### config.mk
export PLATFORM = asap7
export DESIGN_NAME = jtag_user_regs
export DESIGN_NICKNAME = d
export VERILOG_FILES = /design/src/rtl/jtag_user_regs.sv
export SDC_FILE = /design/constraint.sdc
export NUM_CORES = 1
export LEC_CHECK = 0
export CAP_MARGIN = 20
export CELL_PAD_IN_SITES_DETAIL_PLACEMENT = 1
export CELL_PAD_IN_SITES_GLOBAL_PLACEMENT = 2
export CORE_ASPECT_RATIO = 1.25
export CORE_MARGIN = 1
export CORE_UTILIZATION = 44
export CORNER = BC
export DETAILED_ROUTE_END_ITERATION = 10
export DONT_BUFFER_PORTS = 1
export GPL_TIMING_DRIVEN = 0
export PLACE_DENSITY_LB_ADDON = 0.1
export REMOVE_ABC_BUFFERS = 1
export SLEW_MARGIN = 20
export SYNTH_ARGS = -nofsm -noshare
export SYNTH_HDL_FRONTEND = slang
export SYNTH_SLANG_ARGS = --single-unit
### constraint.sdc
# times in ps, capacitances in fF
create_clock -name clk_p -period 610 [get_ports clk_p]
set_input_delay 152.5 -clock clk_p [delete_from_list [all_inputs] [get_ports clk_p]]
set_output_delay 152.5 -clock clk_p [all_outputs]
set_load 1 [all_outputs]
### src/rtl/jtag_user_regs.sv
`default_nettype none
// ============================================================================
//  Module      : jtag_user_regs
//  Description : Addressed read/write register bank behind a BSCANE2 USER
//                chain. TAP pins are oversampled in the clk_p domain.
//  Revision    : 1.0 - initial release
// ============================================================================
module jtag_user_regs #(
    parameter int                DATA_W  = 16,
    parameter int                ADDR_W  = 4,
    parameter int                NREGS   = 8,
    parameter logic [DATA_W-1:0] RST_VAL = '0
) (
    input  logic                    clk_p,
    input  logic                    rst,
    input  logic                    jtag_tck,
    input  logic                    jtag_tdi,
    input  logic                    jtag_sel,
    input  logic                    jtag_capture,
    input  logic                    jtag_shift,
    input  logic                    jtag_update,
    input  logic                    jtag_reset,
    output logic                    jtag_tdo,
    input  logic [DATA_W-1:0]       i_stat,
    output logic [NREGS*DATA_W-1:0] o_regs,
    output logic                    o_wr_stb,
    output logic [ADDR_W-1:0]       o_wr_addr,
    output logic                    o_frame_err
);

    localparam int L     = 1 + ADDR_W + DATA_W;
    localparam int CNT_W = $clog2(L + 2);
    localparam logic [CNT_W-1:0] CNT_FULL = CNT_W'(L);
    localparam logic [CNT_W-1:0] CNT_SAT  = CNT_W'(L + 1);

    localparam int B_TCK = 0;
    localparam int B_TDI = 1;
    localparam int B_SEL = 2;
    localparam int B_CAP = 3;
    localparam int B_SHF = 4;
    localparam int B_UPD = 5;
    localparam int B_RST = 6;

    logic [6:0]        pins_w;
    logic [6:0]        sync1_q;
    logic [6:0]        sync2_q;
    logic              tck_dly_q;
    logic              upd_dly_q;
    logic              tck_rise_w;
    logic              upd_rise_w;

    logic [L-1:0]      sr_q,      sr_d;
    logic [CNT_W-1:0]  cnt_q,     cnt_d;
    logic [ADDR_W-1:0] rd_ptr_q,  rd_ptr_d;
    logic              err_q,     err_d;
    logic              stb_q,     stb_d;
    logic [ADDR_W-1:0] wr_addr_q, wr_addr_d;
    logic              tdo_q;
    logic [DATA_W-1:0] regs_q [NREGS];
    logic [DATA_W-1:0] regs_d [NREGS];

    logic [DATA_W-1:0] rd_val_w;
    logic [DATA_W-1:0] sr_data_w;
    logic [ADDR_W-1:0] sr_addr_w;
    logic              sr_wr_w;

    assign pins_w = {jtag_reset, jtag_update, jtag_shift, jtag_capture,
                     jtag_sel, jtag_tdi, jtag_tck};

    // Edges come from the synchronised level against its one-cycle-old copy.
    assign tck_rise_w = sync2_q[B_TCK] & ~tck_dly_q;
    assign upd_rise_w = sync2_q[B_UPD] & ~upd_dly_q;

    assign sr_data_w = sr_q[DATA_W-1:0];
    assign sr_addr_w = sr_q[DATA_W+ADDR_W-1:DATA_W];
    assign sr_wr_w   = sr_q[L-1];

    always_comb begin
        rd_val_w = '0;
        if (rd_ptr_q == '0) begin
            rd_val_w = i_stat;
        end
        for (int k = 0; k < NREGS; k++) begin
            if (rd_ptr_q == ADDR_W'(k + 1)) begin
                rd_val_w = regs_q[k];
            end
        end
    end

    always_comb begin
        sr_d      = sr_q;
        cnt_d     = cnt_q;
        rd_ptr_d  = rd_ptr_q;
        err_d     = err_q;
        stb_d     = 1'b0;
        wr_addr_d = wr_addr_q;
        for (int k = 0; k < NREGS; k++) begin
            regs_d[k] = regs_q[k];
        end

        if (sync2_q[B_RST]) begin
            sr_d     = '0;
            cnt_d    = '0;
            rd_ptr_d = '0;
            err_d    = 1'b0;
        end else if (sync2_q[B_SEL]) begin
            if (upd_rise_w) begin
                if (cnt_q != CNT_FULL) begin
                    err_d = 1'b1;
                end else begin
                    rd_ptr_d = sr_addr_w;
                    // Address 0 and addresses past the bank never match here,
                    // so such writes fall away without a strobe.
                    for (int k = 0; k < NREGS; k++) begin
                        if (sr_wr_w && (sr_addr_w == ADDR_W'(k + 1))) begin
                            regs_d[k] = sr_data_w;
                            stb_d     = 1'b1;
                            wr_addr_d = sr_addr_w;
                        end
                    end
                end
                cnt_d = '0;
            end else if (tck_rise_w) begin
                if (sync2_q[B_CAP]) begin
                    sr_d  = {1'b0, rd_ptr_q, rd_val_w};
                    cnt_d = '0;
                end else if (sync2_q[B_SHF]) begin
                    sr_d = {sync2_q[B_TDI], sr_q[L-1:1]};
                    if (cnt_q != CNT_SAT) begin
                        cnt_d = cnt_q + 1'b1;
                    end
                end
            end
        end
    end

    always_ff @(posedge clk_p) begin
        if (rst) begin
            sync1_q   <= '0;
            sync2_q   <= '0;
            tck_dly_q <= 1'b0;
            upd_dly_q <= 1'b0;
            sr_q      <= '0;
            cnt_q     <= '0;
            rd_ptr_q  <= '0;
            err_q     <= 1'b0;
            stb_q     <= 1'b0;
            wr_addr_q <= '0;
            tdo_q     <= 1'b0;
            for (int k = 0; k < NREGS; k++) begin
                regs_q[k] <= RST_VAL;
            end
        end else begin
            sync1_q   <= pins_w;
            sync2_q   <= sync1_q;
            tck_dly_q <= sync2_q[B_TCK];
            upd_dly_q <= sync2_q[B_UPD];
            sr_q      <= sr_d;
            cnt_q     <= cnt_d;
            rd_ptr_q  <= rd_ptr_d;
            err_q     <= err_d;
            stb_q     <= stb_d;
            wr_addr_q <= wr_addr_d;
            tdo_q     <= sr_q[0];
            for (int k = 0; k < NREGS; k++) begin
                regs_q[k] <= regs_d[k];
            end
        end
    end

    generate
        for (genvar g = 0; g < NREGS; g++) begin : g_regs_out
            assign o_regs[g*DATA_W +: DATA_W] = regs_q[g];
        end
    endgenerate

    assign jtag_tdo    = tdo_q;
    assign o_wr_stb    = stb_q;
    assign o_wr_addr   = wr_addr_q;
    assign o_frame_err = err_q;

endmodule
`default_nettype wire

==> results.toml, run 1 <==
[drt]
drt-m2-wl_mm = 1.41
avgViaCountPerCell = 8.32
ant_nets = 0
route.m4.wl_um = 256
dr.max_layer_used = "M5"
wire_per_inst_um = 3.16
wl_m3_mm = 1.82
via_count = 9414
wirelength_mm = 3.58
drt-pass1-iter-count = 5
drc = 0
drt_iter0_markers = 172

[worst_setup_path]
worstRegToRegCells = 5
crit_arrival_ps = 455
r2r_slack_ps = 207
startpoint_type = "flip-flop"
worstPathRequired_ps = 662
critical_path_class = "reg -> reg"
crit_fanout = 45
crit_path_end_kind = "flip-flop"

[power]
switching_share_pct = 21.7
intPower_mw = 0.699
power.switching_mw = 0.194
p_comb_share_pct = 2.5
clkPwrFrac_pct = 47.0
power.leakage_nw = 88.2
vdd_drop_max_mv = 2.29
p_seq_share_pct = 50.5
powerDensity_nw_per_um2 = 6740

[timing]
tightest_slew_ps = 222
finalCritPeriodShare_pct = 66.1
slew_violations = 0
setup_tns_ps = 0
rsz0062_at_grt = "false"
slew_headroom_pct = 30.5
setup_viol = 0
fin_crit_ps = 403
hold_viol = 0
clock_skew_ps = 4.73
clock.fmax_mhz = 2480

[placement]
post_dp_cell_area_um2 = 127
io_buffers = 0
dp.final_hpwl_mm = 2.35
gp_congestion = 0.543

[logic_synthesis]
synthCells = 1048
yosysTopAreaCell = "DFFHQNx1"
synth.area.top_cells = "DFFHQNx1 (41%), OA211x2 (12%), NAND2x1 (10%)"
synth_cell_type_count = 30
synth_warnings = 1
avgSynthCellArea_um2 = 0.123
seq_area_frac_synth_pct = 40.8
synth-seq-cells = 181
yosysTopAreaCellShare_pct = 40.8
syn_area_um2 = 129

[global_routing]
grt_pass1_wl_mm = 5.20
grt_max_degree = 74
grt_util_all_layers_pct = 11.5
grt_overflow = 0
grt_pass1_vias = 8666

[clocking]
insertion_delay_ps = 65
clk_pin_slew_ps = 14
h-tree-depth = 4
cts_buffers = 17
postCtsSetupBuffers = 0
cts.sinks = 181
clk_path_buf_depth = 2
cts_tree = "built"
cts_resized = 0
hold_buffers = 0
cts-root-buf = "BUFx4"

[layout]
regArea_um2 = 52.8
final_cell_mix = "DFFHQNx1 (178), INVx1 (174), NAND2x1 (151), OA211x2 (138), AO21x1 (57)"
fill_cells = 1876
areaGrowthSynthToFinish_pct = 2.31
drive_gt1_share_pct = 26.6
multi_input_area_um2 = 60.5
mostFrequentLayoutCell = "DFFHQNx1"
finalInstanceArea_um2 = 132
fin_nets = 1003
diodes = 0

[hold_path]
min_path_type = "reg -> reg"
whs_path_depth = 1

[flow_run]
maxCapViolations = 0

[floorplan]
initial_core_util_pct = 44.8
die_height_um = 21.2
dieArea_um2 = 367
coreArea_um2 = 289
io_pins = 160
num_rows = 70
die_w_um = 17.3

[status]
outcome = "finished clean"
## routing by layer
metal	vias up	GRT usage, %
M7	-	0
M6	0	0
M5	0	2.63
M4	117	3.36
M3	511	24.3
M2	5362	25.5
M1	3424	-
## power groups by stage
stage / Combinational [mW] / Sequential [mW] / Clock, mW
finish: 0.0227 / 0.451 / 0.419
global route: 0.0236 / 0.451 / 0.435
CTS: 0.0227 / 0.451 / 0.423
detailed placement: 0.0226 / 0.466 / 0
global placement: 0.0213 / 0.466 / 0
floorplan: 0.0176 / 0.465 / 0
## kinds of logic after synthesis
logic type,count (synthesis),share of synthesized area [%]
flip-flops,181,40.8
AO/OA/AOI/OAI,270,23.7
AND/OR/NAND/NOR,323,22.9
XOR/XNOR,2,0.248
buffers and inverters,272,12.4
## final cells by class
class,count,area share (%)
inverters,175,5.80
well taps,140,3.08
repair buffers,8,1.15
flip-flops and latches,181,39.9
clock inverters,8,0.507
multi-input cells,595,45.7
clock buffers,24,3.82
## registers in the layout (all words and copies together) (netlist names)
| register | count |
|---|---|
| sr_q | 21 |
| o_wr_addr | 4 |
| upd_dly_q | 1 |
| jtag_tdo | 1 |
| tck_dly_q | 1 |
| regs_q | 128 |
| rd_ptr_q | 4 |
| cnt_q | 5 |
| o_wr_stb | 1 |
| o_frame_err | 1 |
| sync1_q | 7 |
| sync2_q | 7 |
## path summary, 6_finish.rpt
kind / end / start
worst max-delay path: sr_q[3] / rd_ptr_q[2]
worst min-delay path: sync2_q[3] / sync1_q[3]
worst max register to register: sr_q[3] / rd_ptr_q[2]
worst min register to register: sync2_q[3] / sync1_q[3]
## stage by stage
stage / cells / utilization, % / worst slack, ps / power [mW] / hold WS (ps)
finish: 1131 / 45.8 / 207 / 0.893 / 33.0
global route: 1131 / 45.8 / 201 / 0.909 / 33.4
CTS: 1131 / 45.8 / 212 / 0.897 / 33.2
detailed placement: 1099 / 43.8 / 215 / 0.489 / 33.0
global placement: 1091 / 43.3 / 55.4 / 0.487 / 32.6
floorplan: 951 / - / 167 / 0.483 / 32.4
## cell usage after synthesis
library cell    n
NOR2x1         17
BUFx4f          2
BUFx12f         4
OAI21x1         5
AND4x1         16
OR4x1          28
OA22x2          4
AND5x1         11
OR5x1          11
OA211x2       138
AO21x1         57
AO32x1          1
INVx1         175
NAND3x1         1
AOI21x1         1
AOI211x1        1
OA33x2          2
OA222x2        10
BUFx6f          5
AND2x2         20
AND3x1          6
BUFx3           9
DFFHQNx1      181
OR3x1          53
OR2x2           9
BUFx2          77
NAND2x1       151
OAI22x1        16
XNOR2x2         2
OA21x2         35
## worst max-delay path, cell delays in order, from the launching register on
cell	delay, ps
DFFHQNx2	102
INVx1	124
OR3x1	78
OA211x2	43
AND3x1	16
OAI22x1	11
No activity file was read; power rests on OpenSTA's default activity.
==> run 2: changes to the inputs <==
Settings changed: ABC_AREA set to 1, CORE_UTILIZATION 44 to 38.
Clock period 610 ps to 340 ps, I/O delays scaled along.
==> results.toml, run 2 <==
[status]
outcome = "finished clean"

[layout]
largest_reg_flops = 128
post-route-util_pct = 41.4
drive_gt1_share_pct = 9.19
finalInstanceArea_um2 = 177
diodes = 0
fill_cells = 2543
regMostFlops = "regs_q"
final_cell_mix = "INVx1 (188), DFFHQNx1 (180), AOI21x1 (143), NOR2x1 (131), NAND3x1 (110)"
areaGrowthSynthToFinish_pct = 7.08
mostFrequentLayoutCell = "INVx1"
top_regs = "regs_q (128), sr_q (21)"
fin_nets = 1242

[clocking]
cts_tree = "built"
h-tree-depth = 4
clk_path_buf_depth = 2
insertion_delay_ps = 62
cts.sinks = 181
cts_buffers = 17
hold_buffers = 0
cts-root-buf = "BUFx8"
clk_pin_slew_ps = 12

[worst_setup_path]
worstRegToRegCells = 7
critical_path_class = "reg -> reg"
crit_path_end_kind = "flip-flop"
worstPathRequired_ps = 391
startpoint_type = "flip-flop"
crit_fanout = 31
crit_arrival_ps = 373

[logic_synthesis]
synthCells = 1266
synth_warnings = 1
ys.flop_type = "DFFHQNx1"
synthArstFlopShare_pct = 0
synth.area.top_cells = "DFFHQNx1 (32%), NAND3x1 (11%), AOI21x1 (10%)"
yosysTopAreaCellShare_pct = 32.0
synth-seq-cells = 181
synth_commonest_cells = "INVx1 (189), DFFHQNx1 (181), AOI21x1 (143), NOR2x1 (131), NAND3x1 (112)"
yosysTopAreaCell = "DFFHQNx1"
seq_area_frac_synth_pct = 32.0
synth_most_common_cell = "INVx1"
synth_cell_type_count = 28
syn_area_um2 = 165
avgSynthCellArea_um2 = 0.130

[drt]
route.m4.wl_um = 340
wirelength_mm = 4.68
wire_per_inst_um = 3.34
drc = 0
avgViaCountPerCell = 7.72
drt-pass1-iter-count = 3
ant_nets = 0
wl_m3_mm = 2.26
drt-m2-wl_mm = 1.99
drt_iter0_markers = 78
via_count = 10804

[floorplan]
io_pins = 160
die_w_um = 20.6
num_rows = 85
coreArea_um2 = 426
initial_core_util_pct = 38.7
die_height_um = 25.3
dieArea_um2 = 522

[timing]
tightest_slew_ps = 268
clock.fmax_mhz = 3100
clock_skew_ps = 5.54
fin_crit_ps = 323
setup_tns_ps = 0
slew_violations = 0
setup_viol = 0
hold_viol = 0
finalCritPeriodShare_pct = 94.9
rsz0062_at_grt = "false"
slew_headroom_pct = 16.3
worst_slack_ps = 17.2

[global_routing]
grt_util_all_layers_pct = 10.8
grt_max_degree = 145
grt_overflow = 0
grt_pass1_wl_mm = 6.63
grt_pass1_vias = 10127

[placement]
dp.final_hpwl_mm = 2.91
gp_congestion = 0.533
io_buffers = 0
place_ws_ps = -41.2
post_dp_cell_area_um2 = 167

[flow_run]
maxCapViolations = 0

[power]
power.leakage_nw = 107
powerDensity_nw_per_um2 = 10800
vdd_drop_max_mv = 4.48

[hold_path]
whs_path_depth = 1
min_path_type = "in -> reg"
run 2: changes by cell type after synthesis, moves of 28 or more:
cell,before,now
NOR3x1,0,99
AOI21x1,1,143
OAI21x1,5,84
NOR2x1,17,131
OA211x2,138,0
NAND3x1,1,112
BUFx2,77,47
NAND2x1,151,106
OR3x1,53,2
OR4x1,28,0
run 2: timing repair:
| item | CTS | global route |
|---|---|---|
| resized for setup | 7 | 3 |
| pin swaps | 2 | 4 |
| hold endpoints to repair | 0 | 0 |
| setup buffers | 1 | 5 |
| setup endpoints to repair | 124 | 93 |
| gates cloned | 2 | 1 |
run 2: worst paths after layout:
kind                    to  slack (ps)       start
min reg2reg     sync2_q[2]          32  sync1_q[2]
min           regs_q[0][8]          22         rst
max          regs_q[0][21]          17    cnt_q[3]
max reg2reg  regs_q[0][21]          17    cnt_q[3]
run 2: stage by stage:
stage                     power (mW)  cells  hold slack, ps
after floorplan                0.874   1173            32.4
after CTS                       1.90   1393            20.3
after global routing            1.94   1400            19.5
after detailed placement       0.882   1358            33.4
final                           1.90   1400            22.2
after global placement         0.881   1343            33.4
run 2: cells by family after synthesis:
kind of cell | count (synthesis) | synth area share, %
buf+inv | 290 | 10.4
compound gates | 309 | 21.7
flops | 181 | 32.0
simple gates | 486 | 35.9
run 2: area by class of cell:
cell class | count | area [µm²] | share of cell area, %
clock buffers | 25 | 7.67 | 4.34
clock inverters | 7 | 0.539 | 0.305
inverters | 197 | 8.85 | 5.01
multi-input cells | 798 | 96.3 | 54.5
flip-flops and latches | 181 | 52.8 | 29.9
well taps | 170 | 4.96 | 2.81
repair buffers | 22 | 5.51 | 3.12
run 2: routing by layer:
metal | vias up | track usage (%) | part of all wire [%]
M7 | - | 0 | 0
M6 | 0 | 0 | 0
M5 | 0 | 1.93 | 1.9
M4 | 90 | 4.01 | 7.3
M3 | 403 | 21.9 | 48
M2 | 6334 | 24.4 | 42
M1 | 3977 | - | -
run 2: report_power, final:
part	switching, mW	internal, mW
logic	0.0352	0.0216
clock network	0.371	0.662
registers	0.00450	0.807
run 2: critical path, cell delays in order (launching register included):
cell,delay [ps]
DFFHQNx1,50
INVx3,15
NOR3x2,15
NAND3x2,29
NOR2x2,75
NAND2x2,76
NOR2x1,19
NOR2x1,10
==> run 3: changes to the inputs <==
Settings changed: CORE_UTILIZATION 38 to 45.
Clock period 340 ps to 410 ps, I/O delays scaled along.
==> results.toml, run 3 (synthesized netlist as in run 2, its figures left out) <==
[drt]
avgViaCountPerCell = 7.71
wire_per_inst_um = 3.14
ant_nets = 0
via_count = 10622
drt-pass1-iter-count = 4
wirelength_mm = 4.33
drt_iter0_markers = 153
drc = 0

[power]
power.leakage_nw = 101
vdd_drop_max_mv = 3.46
powerDensity_nw_per_um2 = 7590

[worst_setup_path]
critPathSlowestCell = "INVx2"
crit_fanout = 33
worstPathRequired_ps = 466
worstPathCellList = "INVx1 > AND3x1 > AND2x2 > INVx2 > OAI21x1 > AOI21x1"
max_stage_delay_ps = 112
r2r_slack_ps = 22
crit_path_end_kind = "flip-flop"
startpoint_type = "flip-flop"
critical_path_class = "reg -> reg"
cp_top_family = "buffers and inverters"
crit_arrival_ps = 444
crit_buf_inv = 2

[timing]
clock.fmax_mhz = 2580
slew_headroom_pct = 20.5
setup_viol = 0
slew_violations = 0
fin_crit_ps = 388
worst_slack_ps = 22.3
hold_viol = 0
tightest_slew_ps = 254
rsz0062_at_grt = "false"
hold_slack_ps = 32.4
clock_skew_ps = 4.67
finalCritPeriodShare_pct = 94.6

[clocking]
hold_buffers = 0
cts_buffers = 17
cts_tree = "built"
h-tree-depth = 4
cts_resized = 0
cts.sinks = 181
postCtsSetupBuffers = 0
insertion_delay_ps = 65
clk_path_buf_depth = 2
clk_pin_slew_ps = 14
cts-root-buf = "BUFx4"

[floorplan]
dieArea_um2 = 448
io_pins = 160
die_height_um = 23.4
coreArea_um2 = 359
die_w_um = 19.1
num_rows = 78
initial_core_util_pct = 45.9

[global_routing]
grt_max_degree = 145
grt_pass1_vias = 9844
grt_pass1_wl_mm = 6.23
grt_util_all_layers_pct = 11.7
grt_overflow = 0

[placement]
gp_congestion = 0.550
place_ws_ps = 27.7
placed_cells = 1345
dp.final_hpwl_mm = 2.81
io_buffers = 0

[layout]
drive_gt1_share_pct = 8.44
finalNonFillerCells = 1377
regMostFlops = "regs_q"
final_cell_mix = "INVx1 (189), DFFHQNx1 (180), AOI21x1 (143), NOR2x1 (131), NAND3x1 (110)"
top_regs = "regs_q (128), sr_q (21)"
mostFrequentLayoutCell = "INVx1"
diodes = 0
areaGrowthSynthToFinish_pct = 4.12
fin_nets = 1233
largest_reg_flops = 128

[flow_run]
maxCapViolations = 0

[hold_path]
min_path_type = "reg -> reg"

[status]
outcome = "finished clean"
==> run 3: changes by cell type in the layout (fill, tap and decap cells not counted), sizes merged <==
cell,change
BUF,-4
NAND2,-3
INV,-2
==> run 3: cell type report <==
cell class | instances | area (µm²)
fill | 2280 | 188
multi-input combinational | 795 | 95.7
sequential | 181 | 52.8
inverter | 197 | 8.78
clock buffer | 27 | 4.91
timing repair buffer | 16 | 4.64
tap | 156 | 4.55
clock inverter | 5 | 0.394
==> run 3: power by group <==
part | internal, mW | total (mW) | switching [mW]
clock network | 0.332 | 0.595 | 0.262
logic | 0.0165 | 0.0385 | 0.0220
registers | 0.668 | 0.671 | 0.00362
==> run 3: per-stage QoR <==
stage	total power, mW	setup TNS, ps	utilization (%)	instance area (µm²)
2_1_floorplan	0.725	-108	-	157
3_3_place_gp	0.731	-1266	44.8	161
3_5_place_dp	0.732	0	46.3	166
4_1_cts	1.31	0	47.8	172
5_1_grt	1.33	0	47.8	172
6_report	1.30	0	47.8	172
==> run 3: worst reg2reg max path, stage by stage (launching register included) <==
cell and delay, ps:
DFFHQNx1 47, INVx1 23, AND3x1 26, AND2x2 85, INVx2 127, OAI21x1 62
AOI21x1 12
==> run 3: path summary, 6_finish.rpt <==
path,endpoint,cells after the start,from
min,sync2_q[2],1,sync1_q[2]
max reg2reg,regs_q[0][32],6,sr_q[20]
max,regs_q[0][32],6,sr_q[20]
min reg2reg,sync2_q[2],1,sync1_q[2]
==> run 3: layer usage <==
layer	routed length, µm	up-vias	track usage, %
M1	-	3957	-
M2	1750	6134	26.0
M3	2140	437	24.2
M4	326	94	4.01
M5	110	0	2.66
M6	0	0	0
M7	0	-	0
